### config.mk
export PLATFORM = asap7
export DESIGN_NAME = pipe_skid_reg
export DESIGN_NICKNAME = d
export VERILOG_FILES = /design/src/rtl/pipe_skid_reg.sv
export SDC_FILE = /design/constraint.sdc
export NUM_CORES = 1
export LEC_CHECK = 0
export CORE_MARGIN = 1
export CORE_UTILIZATION = 31
export CORNER = TC
export DETAILED_ROUTE_END_ITERATION = 10
export DONT_BUFFER_PORTS = 1
export PLACE_DENSITY = 0.49
export SETUP_SLACK_MARGIN = 5.0
export SLEW_MARGIN = 25
export SYNTH_ARGS = -nofsm -noshare
export SYNTH_HDL_FRONTEND = slang
export SYNTH_SLANG_ARGS = --single-unit
### constraint.sdc
# times in ps, capacitances in fF
create_clock -name clk -period 420 [get_ports clk]
set_input_delay 21 -clock clk [delete_from_list [all_inputs] [get_ports clk]]
set_output_delay 21 -clock clk [all_outputs]
set_load 2 [all_outputs]
### src/rtl/pipe_skid_reg.sv
`default_nettype none
// ============================================================================
// Module      : pipe_skid_reg
// Description : Two-entry skid register for a ready/valid pipeline stage.
//               Entries are held in "main" and "skid". in_ready is a pure
//               register output, so out_ready has no combinational path
//               upstream. A flush empties the stage, and it takes priority
//               over any accept or deliver on the same edge.
//               Optional statistics counters (stall_cnt, flush_cnt) are
//               built only when PIPE_SKID_STATS_EN is defined.
// Revision    : 1.0 - initial release
// ============================================================================
module pipe_skid_reg #(
    parameter int                DATA_W     = 97,
    parameter logic [DATA_W-1:0] BUBBLE_VAL = '0,
    parameter int                CNT_W      = 16
) (
    input  logic              clk,
    input  logic              reset,
    input  logic              flush,
    input  logic              in_valid,
    input  logic [DATA_W-1:0] in_data,
    output logic              in_ready,
    output logic              out_valid,
    output logic [DATA_W-1:0] out_data,
    input  logic              out_ready
`ifdef PIPE_SKID_STATS_EN
    ,
    output logic [CNT_W-1:0]  stall_cnt,
    output logic [CNT_W-1:0]  flush_cnt
`endif
);

    typedef enum logic [1:0] {
        S_EMPTY = 2'd0,
        S_ONE   = 2'd1,
        S_FULL  = 2'd2
    } state_t;

    state_t              r_state;
    state_t              w_next_state;
    logic [DATA_W-1:0]   r_main;
    logic [DATA_W-1:0]   r_skid;
    logic                r_in_ready;
    logic                w_accept;
    logic                w_deliver;
    logic                w_load_main_in;
    logic                w_load_main_skid;
    logic                w_load_skid;

    // A counter width of zero cannot hold any count.
    if (CNT_W < 1) begin : g_cnt_w_check
        $error("pipe_skid_reg: CNT_W must be at least 1");
    end

    assign w_accept  = in_valid & r_in_ready;
    assign w_deliver = (r_state != S_EMPTY) & out_ready;

    assign in_ready  = r_in_ready;
    assign out_valid = (r_state != S_EMPTY);
    assign out_data  = (r_state != S_EMPTY) ? r_main : BUBBLE_VAL;

    // Next-state and load-enable decode; flush overrides every handshake.
    always_comb begin
        w_next_state     = r_state;
        w_load_main_in   = 1'b0;
        w_load_main_skid = 1'b0;
        w_load_skid      = 1'b0;
        if (flush) begin
            w_next_state = S_EMPTY;
        end else begin
            unique case (r_state)
                S_EMPTY: begin
                    if (w_accept) begin
                        w_load_main_in = 1'b1;
                        w_next_state   = S_ONE;
                    end
                end
                S_ONE: begin
                    unique case ({w_deliver, w_accept})
                        2'b11: w_load_main_in = 1'b1;
                        2'b10: w_next_state   = S_EMPTY;
                        2'b01: begin
                            w_load_skid  = 1'b1;
                            w_next_state = S_FULL;
                        end
                        default: w_next_state = S_ONE;
                    endcase
                end
                S_FULL: begin
                    // in_ready is low here, so no accept can coincide.
                    if (w_deliver) begin
                        w_load_main_skid = 1'b1;
                        w_next_state     = S_ONE;
                    end
                end
                default: w_next_state = S_EMPTY;
            endcase
        end
    end

    // Occupancy state and registered in_ready, derived from the next state.
    always_ff @(posedge clk or posedge reset) begin
        if (reset) begin
            r_state    <= S_EMPTY;
            r_in_ready <= 1'b1;
        end else begin
            r_state    <= w_next_state;
            r_in_ready <= (w_next_state != S_FULL);
        end
    end

    // Payload storage; contents are ignored while the state marks them empty.
    always_ff @(posedge clk) begin
        if (w_load_main_in) begin
            r_main <= in_data;
        end else if (w_load_main_skid) begin
            r_main <= r_skid;
        end
        if (w_load_skid) begin
            r_skid <= in_data;
        end
    end

`ifdef PIPE_SKID_STATS_EN
    logic [CNT_W-1:0] r_stall_cnt;
    logic [CNT_W-1:0] r_flush_cnt;

    // Saturating counters for stalled cycles and flushes that discard data.
    always_ff @(posedge clk or posedge reset) begin
        if (reset) begin
            r_stall_cnt <= '0;
            r_flush_cnt <= '0;
        end else begin
            if (out_valid && !out_ready && (r_stall_cnt != '1)) begin
                r_stall_cnt <= r_stall_cnt + CNT_W'(1);
            end
            if (flush && out_valid && (r_flush_cnt != '1)) begin
                r_flush_cnt <= r_flush_cnt + CNT_W'(1);
            end
        end
    end

    assign stall_cnt = r_stall_cnt;
    assign flush_cnt = r_flush_cnt;
`endif

endmodule
`default_nettype wire

==> key figures, run 1 <==
Power
  – Sequential power share: 48.6%
  – Pwr/cell area: 11100 nW/um2
  – Tot Pwr: 1.83 mW
  – Worst vdd ir: 0.00256 V
  – Clock power frac: 25.4%
  – Internal: 1.33 mW
  – Switch share: 27.4%
  – Logic pwr share: 25.9%
  – Lkg Pwr: 131 nW
  – NetSw: 500 uW

Routing
  – Residual DRC: 0
  – Initial DRC count: 199
  – WL final: 3.05 mm
  – ANT nets after route: 0
  – Drt via density: 6.54
  – Routed vias: 9470
  – Drt wl/cell: 2.10 um
  – 1st-pass router iterations: 4

Global routing
  – Vias in the first global route: 8314
  – Global-route wire length before repair: 4.52 mm
  – Grt total ovfl: 0
  – Pin count of the biggest net entering global routing: 127
  – Overall routing resource usage: 7.25%

Setup path
  – Crit end category: flip-flop
  – Crit path arrival time: 467 ps
  – Nature of the critical path startpoint: flip-flop
  – Critical R2R Launch: r_state[0]
  – Critical Path RT: 507 ps
  – Setup CP Type: reg -> reg
  – CP Launch Point: r_state[0]
  – Crit path max fanout: 124

Floorplanning
  – Number of I/O pins: 201
  – Die height: 22.4 um
  – Core area: 412 um2
  – Die W: 22.4 um
  – Num rows: 75
  – Die area: 503 um2
  – Starting Density: 31.4%

Clock network
  – Clk sinks: 197
  – Worst-path clk slew: 18 ps
  – Clock root buffer: BUFx4
  – CTS tree: done
  – Post-CTS Resized: 0
  – Cts bufs inserted: 17
  – Clk buf depth: 2
  – Worst-Skew Late Latency: 97 ps
  – H-tree levels: 4

Hold path
  – Hold Crit Class: in -> reg
  – Hold Startpoint: in_data[85]

Synthesis
  – Flops & latches, synth: 197
  – Post-synth top area share: 43.7%
  – Largest cells by area after synthesis: DFFHQNx1, AO21x1, NOR2x1
  – Syn Inst Count: 887
  – Syn avg cell area: 0.146 um2
  – Synth warn: 1
  – Count leader, synth: AO21x1
  – Asr flop ratio synth: 1.52%
  – Top cells by count, synth: AO21x1, NOR2x1, DFFHQNx1
  – Netlist cell types: 26
  – Dominant cell type by area after synthesis: DFFHQNx1
  – Mapped cell area: 129 um2
  – Ys flop type: DFFHQNx1
  – Sequential area share after synthesis: 44.6%

Cells and area
  – Syn-to-layout area delta: 27.7%
  – Fill count: 2026
  – Share of cells above drive strength 1: 38.6%
  – Layout Cells excl Fill: 1448
  – ANT cells: 0
  – Final core occ: 40.1%
  – Fin nets: 1387
  – Final cell area excluding filler cells: 165 um2

STA
  – Slew @ Worst Pin: 289 ps
  – Final number of hold-violating endpoints: 114
  – Max-slew violations: 0
  – RSZ-0062 raised after global routing: false
  – Tcrit/Tclk final: 90.5%
  – Setup total negative slack: 0 ps
  – Hold Slack: -54.3 ps
  – Final min period: 380 ps
  – Fmax: 2630 MHz
  – Max_slew headroom: 9.84%
  – Final Setup Violations: 0
  – Worst Skew: 11.9 ps

Place
  – Placed insts: 971
  – # port buffers: 0
  – Gpl congestion: 0.519
  – Post-DP HPWL: 1.73 mm
  – Placed Instance Area: 126 um2

Flow run
  – # Max-Cap Violations: 0

Outcome
  – Status: complete, but fails checks
  – Failing checks: negative hold slack
## what timing repair did
action | CTS | global route
hold buffers | 201 | 243
endpoints found under the hold margin | 200 | 200
setup buffers | 0 | 0
## final cells by class
type / count / area [um2] / area share [%]
Multi-Input combinational cell: 599 / 61.7 / 37.3
Sequential cell: 197 / 57.7 / 34.9
Timing Repair Buffer: 461 / 35.0 / 21.2
Clock buffer: 26 / 4.96 / 3.00
Tap cell: 150 / 4.37 / 2.65
Clock inverter: 6 / 1.01 / 0.609
Inverter: 6 / 0.277 / 0.168
Tie cell: 3 / 0.131 / 0.0794
## path summary, 6_finish.rpt
| check | to | slack (ps) | cells after the start |
|---|---|---|---|
| max | r_main[69] | 40 | 6 |
| min | r_skid[85] | -54 | 2 |
| max reg2reg | r_main[69] | 40 | 6 |
| min reg2reg | r_skid[36] | 71 | 2 |
| max in group asynchronous | in_ready | 382 | 7 |
| min in group asynchronous | r_state[1] | 4 | 7 |
## per-stage QoR
step / setup slack (ps) / hold WS, ps
after detailed placement: 110 / 10.2
final: 40.0 / -54.3
after floorplan: 157 / 7.01
after global routing: 15.6 / -65.3
after CTS: 33.0 / -74.8
after global placement: 115 / 10.3
## power by group through the flow
stage               sequential, mW  clock, mW  combinational [mW]
floorplan                    0.896          0               0.291
global placement             0.907          0               0.297
detailed placement           0.906          0               0.299
CTS                          0.888      0.476               0.377
global route                 0.896      0.491               0.501
finish                       0.888      0.465               0.474
## flip-flops by register name (all words and copies together), names as in the netlist
name	cells
in_ready	1
r_main	97
r_skid	97
r_state	2
## critical path, stage by stage (launching register included)
cell and delay, ps:
DFFASRHQNx1 74, OR2x2 35, AND5x2 45, BUFx10 39
AOI211x1 36, AO21x1 30, BUFx2 20
## cells in the final DEF, fill, tap and decap left out, types with 2 or more instances in the layout
cell / count
BUFx2: 447
AO21x1: 196
NOR2x1: 195
DFFHQNx1: 194
AND3x1: 97
AOI211x1: 97
BUFx10: 24
BUFx6f: 6
BUFx3: 6
INVx1: 5
DFFASRHQNx1: 3
TIEHIx1: 3
AOI21x1: 2
AND5x2: 2
BUFx24: 2
INVx3: 2
CKINVDCx5p33: 2
## per-layer routing
layer	vias to the layer above	part of all wire (%)	GRT usage (%)	wire, um
M3	402	47	13.4	1440
M7	-	0	0	0
M2	5069	41	15.1	1250
M4	125	7.7	4.29	236
M5	0	4.1	3.06	125
M1	3874	-	-	-
M6	0	0	0	0
## kinds of logic (layout without fill, tap and decap cells)
| group | after synthesis | in the layout | share of synthesized area (%) |
|---|---|---|---|
| other cells | 1 | 3 | 0.0338 |
| buf+inv | 90 | 499 | 7.63 |
| flops | 197 | 197 | 44.6 |
| compound gates | 295 | 295 | 26.6 |
| simple gates | 304 | 304 | 21.1 |
Note: power is estimated with default switching activity, not from simulation.
==> run 2, diff against run 1 <==
Settings changed: CORE_MARGIN 1 to 0.5, PLACE_DENSITY 0.49 to unset, PLACE_DENSITY_LB_ADDON set to 0.3.
==> run 2 against run 1 <==
  * The run still ends with negative hold slack unresolved
  * Register-to-register slack improved by 15 ps
  * Clock skew decreased by 5.4 ps
  * Total power decreased by 0.32%
  * Cell area about the same
  * Worst hold slack improved by 4.5 ps
  * Utilization about the same
  * Final cell count increased by 0.28%
  * Count of clock-buffer cells in the layout decreased by 1
  * Worst setup slack improved by 12 ps
  * Non-clock buffer count increased by 4
  * Largest power group unchanged
==> key figures, run 2 (synthesized netlist as in run 1, its figures left out) <==
Outcome
  – Status: complete, but fails checks
  – Failing checks: negative hold slack

Cells and area
  – Final cell area excluding filler cells: 165 um2 (about the same)
  – Final core occ: 40.0% (about the same)
  – Most frequent cells in the layout: BUFx2, AO21x1, NOR2x1
  – Fin nets: 1391 (+0.29%)
  – Fill count: 1967 (-2.9%)
  – Syn-to-layout area delta: 27.7% (about the same)
  – Layout Cells excl Fill: 1452 (+0.28%)
  – Share of cells above drive strength 1: 38.8% (+0.19 points)
  – Top flop regs: r_main x97, r_skid x97, r_state x2
  – Commonest non-fill, non-tap cell in the layout: BUFx2
  – ANT cells: 0 (unchanged)

Setup path
  – Nature of the critical path startpoint: flip-flop
  – Setup CP Type: reg -> out
  – CP Launch Point: r_state[1]
  – Worst setup path endpoint: out_data[33]
  – Crit end category: output pin
  – Critical R2R Launch: r_state[0]
  – Critical Path RT: 399 ps (-108 ps)
  – Crit path max fanout: 33 (-73%)
  – Worst r2r path cells: 6 (unchanged)
  – FF-to-FF setup slack: 55 ps (+15 ps)
  – R2r endpoint: r_main[66]
  – Crit path arrival time: 346 ps (-121 ps)

STA
  – Final number of hold-violating endpoints: 41 (-64%)
  – Hold Slack: -49.8 ps (+4.47 ps)
  – Tcrit/Tclk final: 87.5% (-3.0 points)
  – Fmax: 2720 MHz (+3.4%)
  – Slew @ Worst Pin: 178 ps (-111 ps)
  – RSZ-0062 raised after global routing: false
  – Max-slew violations: 0 (unchanged)
  – Final Setup Violations: 0 (unchanged)
  – Worst Skew: 6.46 ps (-5.41 ps)
  – Final min period: 367 ps (-12.5 ps)
  – Max_slew headroom: 44.5% (+35 points)
  – Setup total negative slack: 0 ps (unchanged)
  – Post-route setup slack: 52.5 ps (+12.5 ps)

Floorplanning
  – Die area: 459 um2 (-8.7%)
  – Starting Density: 31.4% (unchanged)
  – Number of I/O pins: 201 (unchanged)
  – Num rows: 75 (unchanged)
  – Core area: 412 um2 (unchanged)
  – Die W: 21.4 um (-4.5%)
  – Die height: 21.4 um (-4.5%)

Clock network
  – Clock root buffer: BUFx4
  – Clk sinks: 197 (unchanged)
  – Cts bufs inserted: 17 (unchanged)
  – Setup Fix Bufs, Post-CTS: 0 (unchanged)
  – H-tree levels: 4 (unchanged)
  – Worst-path clk slew: 18 ps (about the same)
  – CTS tree: done
  – Clk buf depth: 2 (unchanged)
  – Worst-Skew Late Latency: 92 ps (-4 ps)

Power
  – Sequential power share: 48.8% (+0.2 points)
  – Pwr/cell area: 11000 nW/um2 (-0.27%)
  – Tot Pwr: 1.82 mW (-0.32%)
  – Switch share: 27.5% (+0.078 points)
  – Logic pwr share: 26.2% (+0.3 points)
  – Lkg Pwr: 130 nW (-0.46%)
  – Clock power frac: 25.0% (-0.4 points)
  – NetSw: 500 uW (about the same)
  – Internal: 1.32 mW (-0.43%)
  – Worst vdd ir: 0.00287 V (+12%)

Routing
  – Routed vias: 9643 (+1.8%)
  – ANT nets after route: 0 (unchanged)
  – Drt wl/cell: 1.95 um (-7.2%)
  – 1st-pass router iterations: 4 (unchanged)
  – Residual DRC: 0 (unchanged)
  – WL final: 2.84 mm (-7.0%)
  – Drt via density: 6.64 (+1.5%)
  – Initial DRC count: 190 (-4.5%)

Global routing
  – Overall routing resource usage: 7.40% (+0.15 points)
  – Vias in the first global route: 8245 (-0.83%)
  – Pin count of the biggest net entering global routing: 99 (-22%)
  – Global-route wire length before repair: 4.25 mm (-6.0%)
  – Grt total ovfl: 0 (unchanged)

Place
  – Gpl congestion: 0.532 (+2.5%)
  – Placed insts: 973 (+0.21%)
  – # port buffers: 0 (unchanged)
  – Post-DP HPWL: 1.59 mm (-7.8%)
  – Pre-CTS setup slack: 103 ps (-6.76 ps)
  – Placed Instance Area: 127 um2 (+0.32%)

Hold path
  – Hold Crit Class: in -> reg

Flow run
  – # Max-Cap Violations: 0 (unchanged)
-- run 2: changes by cell type in the layout (fill, tap and decap cells not counted), sizes merged --
cell     before  now
BUF         487  490
CKINVDC       2    1
INV          10   12
-- run 2: cell type report --
class | instances | area [um2] | share of cell area (%)
clock inverters | 7 | 0.875 | 0.530
inverters | 6 | 0.277 | 0.168
well taps | 150 | 4.37 | 2.65
clock buffers | 25 | 4.75 | 2.88
multi-input cells | 599 | 61.7 | 37.4
tie cells | 3 | 0.131 | 0.0795
repair buffers | 465 | 35.2 | 21.3
flip-flops and latches | 197 | 57.7 | 35.0
-- run 2: per-layer routing --
layer | GRT usage (%) | wire length (um) | vias to the layer above
M1 | - | - | 3882
M2 | 15.9 | 1120 | 5152
M3 | 13.6 | 1370 | 469
M4 | 3.91 | 235 | 140
M5 | 3.27 | 115 | 0
M6 | 0 | 0 | 0
M7 | 0 | 0 | -
-- run 2: how the worst min path moves through the flow --
| stage | end | slack, ps | depth (start not counted) | startpoint |
|---|---|---|---|---|
| after detailed placement | r_state[1] | 10 | 1 | reset |
| final | r_main[7] | -50 | 2 | in_data[7] |
| after global placement | r_state[1] | 10 | 1 | reset |
| after floorplan | r_state[0] | 7 | 1 | reset |
| after CTS | r_main[13] | -75 | 1 | in_data[13] |
| after global routing | r_main[7] | -61 | 2 | in_data[7] |
-- run 2: power groups by stage --
stage / sequential (mW) / clock [mW] / combinational (mW)
floorplan: 0.896 / 0 / 0.291
global placement: 0.906 / 0 / 0.296
detailed placement: 0.906 / 0 / 0.297
CTS: 0.887 / 0.464 / 0.379
global route: 0.895 / 0.480 / 0.505
finish: 0.888 / 0.454 / 0.478
-- run 2: timing repair --
item	in CTS	in global routing
gates resized for setup	0	1
endpoints found under the hold margin	200	198
hold buffers	204	243
endpoints found under the setup margin	0	13
-- run 2: worst max-delay path: stages, from the launching register on --
cell	delay (ps)
DFFASRHQNx1	90
AND2x4	57
BUFx10	43
NOR2x1	35
==> run 3, diff against run 2 <==
--- a/config.mk
+++ b/config.mk
@@ -6,4 +6,5 @@
 export NUM_CORES = 1
 export LEC_CHECK = 0
+export CAP_MARGIN = 20
 export CORE_MARGIN = 0.5
 export CORE_UTILIZATION = 31
==> constraint.sdc (replaced) <==
# times in ps, capacitances in fF
create_clock -name clk -period 420 [get_ports clk]
set_input_delay 42 -clock clk [delete_from_list [all_inputs] [get_ports clk]]
set_output_delay 42 -clock clk [all_outputs]
set_load 2 [all_outputs]
==> run 3 against run 2 <==
  * Register-to-register slack gained 29 ps
  * The run still ends with negative hold slack unresolved
  * Critical endpoint is now out_data[77]
  * Final cell count shrank 0.28%
  * First-iteration DRC count shrank 8.4%
  * Worst hold slack gained 22 ps
  * Wire length grew 1.5%
  * Cell area shrank 0.39%
  * Clock power is essentially flat
  * Maximum frequency shrank 2.5%
  * Global-route usage is essentially flat
  * Clock skew grew 0.10 ps
  * Via count shrank 0.57%
  * Critical path type unchanged
==> key figures, run 3 (synthesized netlist as in run 1, its figures left out) <==
Cells and area
  – Share of cells above drive strength 1: 38.6% (-0.19 points)
  – Area of the multi-input gates: 61.7 um2 (about the same)
  – Register area: 57.7 um2 (unchanged)
  – Final core occ: 39.9% (-0.16 points)
  – Syn-to-layout area delta: 27.2%
  – ANT cells: 0 (unchanged)
  – Commonest non-fill, non-tap cell in the layout: BUFx2
  – Fin nets: 1388 (-0.22%)
  – Top flop regs: r_main x97, r_skid x97, r_state x2
  – Fill count: 1949 (-0.92%)
  – Layout Cells excl Fill: 1448 (-0.28%)
  – Most frequent cells in the layout: BUFx2, AO21x1, NOR2x1

Outcome
  – Failing checks: negative hold slack
  – Status: complete, but fails checks

Power
  – Worst vdd ir: 0.00332 V (+16%)
  – Pwr/cell area: 11000 nW/um2 (about the same)
  – Lkg Pwr: 130 nW (-0.60%)

Clock network
  – Clock root buffer: BUFx4
  – Cts bufs inserted: 17 (unchanged)
  – Clk sinks: 197 (unchanged)
  – Clk buf depth: 2 (unchanged)
  – CTS tree: done
  – H-tree levels: 4 (unchanged)
  – Worst-path clk slew: 18 ps (about the same)
  – Worst-Skew Late Latency: 92 ps (about the same)
  – Setup Fix Bufs, Post-CTS: 0 (unchanged)
  – Post-CTS Resized: 0 (unchanged)
  – Hold-fix buffers, CTS: 202 (-0.98%)

Global routing
  – Global-route wire length before repair: 4.24 mm (-0.14%)
  – M3 usage: 13.5% (-0.11 points)
  – Vias in the first global route: 8205 (-0.49%)
  – Overall routing resource usage: 7.40% (about the same)
  – GR Layer Usage M4: 3.83% (-0.085 points)
  – M2 GRT Util: 16.3% (+0.43 points)
  – GRT busiest layer: M2
  – Grt total ovfl: 0 (unchanged)
  – Pin count of the biggest net entering global routing: 99 (unchanged)

Setup path
  – Nature of the critical path startpoint: flip-flop
  – Crit path arrival time: 335 ps (-11 ps)
  – Critical Path RT: 378 ps (-21 ps)
  – Setup CP Type: reg -> out
  – Crit path max fanout: 44 (+33%)
  – Crit end category: output pin

Floorplanning
  – Number of I/O pins: 201 (unchanged)
  – Die height: 21.4 um (unchanged)
  – Die area: 459 um2 (unchanged)
  – Starting Density: 31.4% (unchanged)
  – Core area: 412 um2 (unchanged)
  – Num rows: 75 (unchanged)
  – Die W: 21.4 um (unchanged)

STA
  – Slew @ Worst Pin: 164 ps (-14.1 ps)
  – Setup total negative slack: 0 ps (unchanged)
  – Tcrit/Tclk final: 89.8% (+2.3 points)
  – Final min period: 377 ps (+9.57 ps)
  – Max_slew headroom: 48.9% (+4.4 points)
  – Fmax: 2650 MHz (-2.5%)
  – Worst Skew: 6.57 ps (+0.104 ps)
  – RSZ-0062 raised after global routing: false
  – Final Setup Violations: 0 (unchanged)
  – Max-slew violations: 0 (unchanged)
  – Hold Slack: -27.4 ps (+22.3 ps)
  – Final number of hold-violating endpoints: 23 (-44%)

Place
  – Post-DP HPWL: 1.61 mm (+1.2%)
  – Gpl congestion: 0.529 (-0.53%)
  – # port buffers: 0 (unchanged)
  – Placed insts: 972 (-0.10%)

Routing
  – 1st-pass router iterations: 4 (unchanged)
  – Initial DRC count: 174 (-8.4%)
  – WL final: 2.88 mm (+1.5%)
  – ANT nets after route: 0 (unchanged)
  – Routed vias: 9588 (-0.57%)
  – Residual DRC: 0 (unchanged)
  – Drt via density: 6.62 (-0.30%)
  – Drt wl/cell: 1.99 um (+1.8%)

Hold path
  – Hold Crit Class: in -> reg

Flow run
  – # Max-Cap Violations: 0 (unchanged)
==> run 3: cell count changes in the layout (fill, tap and decap cells not counted), sizes merged <==
cell	before	now
CKINVDC	1	0
INV	12	9
==> run 3: report_power, final <==
part | internal (mW) | switching (mW) | total, mW | leakage (nW)
Clock | 0.252 | 0.205 | 0.457 | 7.90
Combinational | 0.286 | 0.179 | 0.465 | 76.6
Sequential | 0.784 | 0.105 | 0.889 | 45.1
Total | 1.32 | 0.489 | 1.81 | 130
==> run 3: worst paths after layout <==
kind,from,endpoint,slack (ps),cells past startpoint
worst max-delay path,r_state[1],out_data[77],43,3
worst min-delay path,in_data[26],r_skid[26],-27,2
worst max register to register,r_state[0],r_skid[48],84,6
worst min register to register,r_skid[2],r_skid[2],71,2
max in group asynchronous,reset,in_ready,371,6
min in group asynchronous,reset,r_state[0],15,6
==> run 3: critical path: stages, from the launching register on <==
cell	delay [ps]
DFFASRHQNx1	87
AND2x2	40
BUFx6f	29
NOR2x1	41
==> run 3: cell type report <==
class,count,share of cell area (%)
multi-input cells,599,37.5
flip-flops and latches,197,35.1
repair buffers,462,21.2
clock buffers,28,3.13
well taps,150,2.66
clock inverters,3,0.186
inverters,6,0.168
tie cells,3,0.0798
==> run 3: layer usage <==
metal / part of all wire (%) / wire length [um]
M2: 40 / 1150
M3: 48 / 1390
M4: 8.4 / 242
M5: 3.5 / 102
M6: 0 / 0
M7: 0 / 0
==> run 3: metrics by stage <==
step | power [mW] | cell area, um2 | worst slack, ps
6_report | 1.81 | 164 | 43.0
5_1_grt | 1.87 | 164 | 27.3
4_1_cts | 1.73 | 147 | 45.1
3_5_place_dp | 1.20 | 127 | 118
3_3_place_gp | 1.20 | 127 | 121
2_1_floorplan | 1.19 | 129 | 136
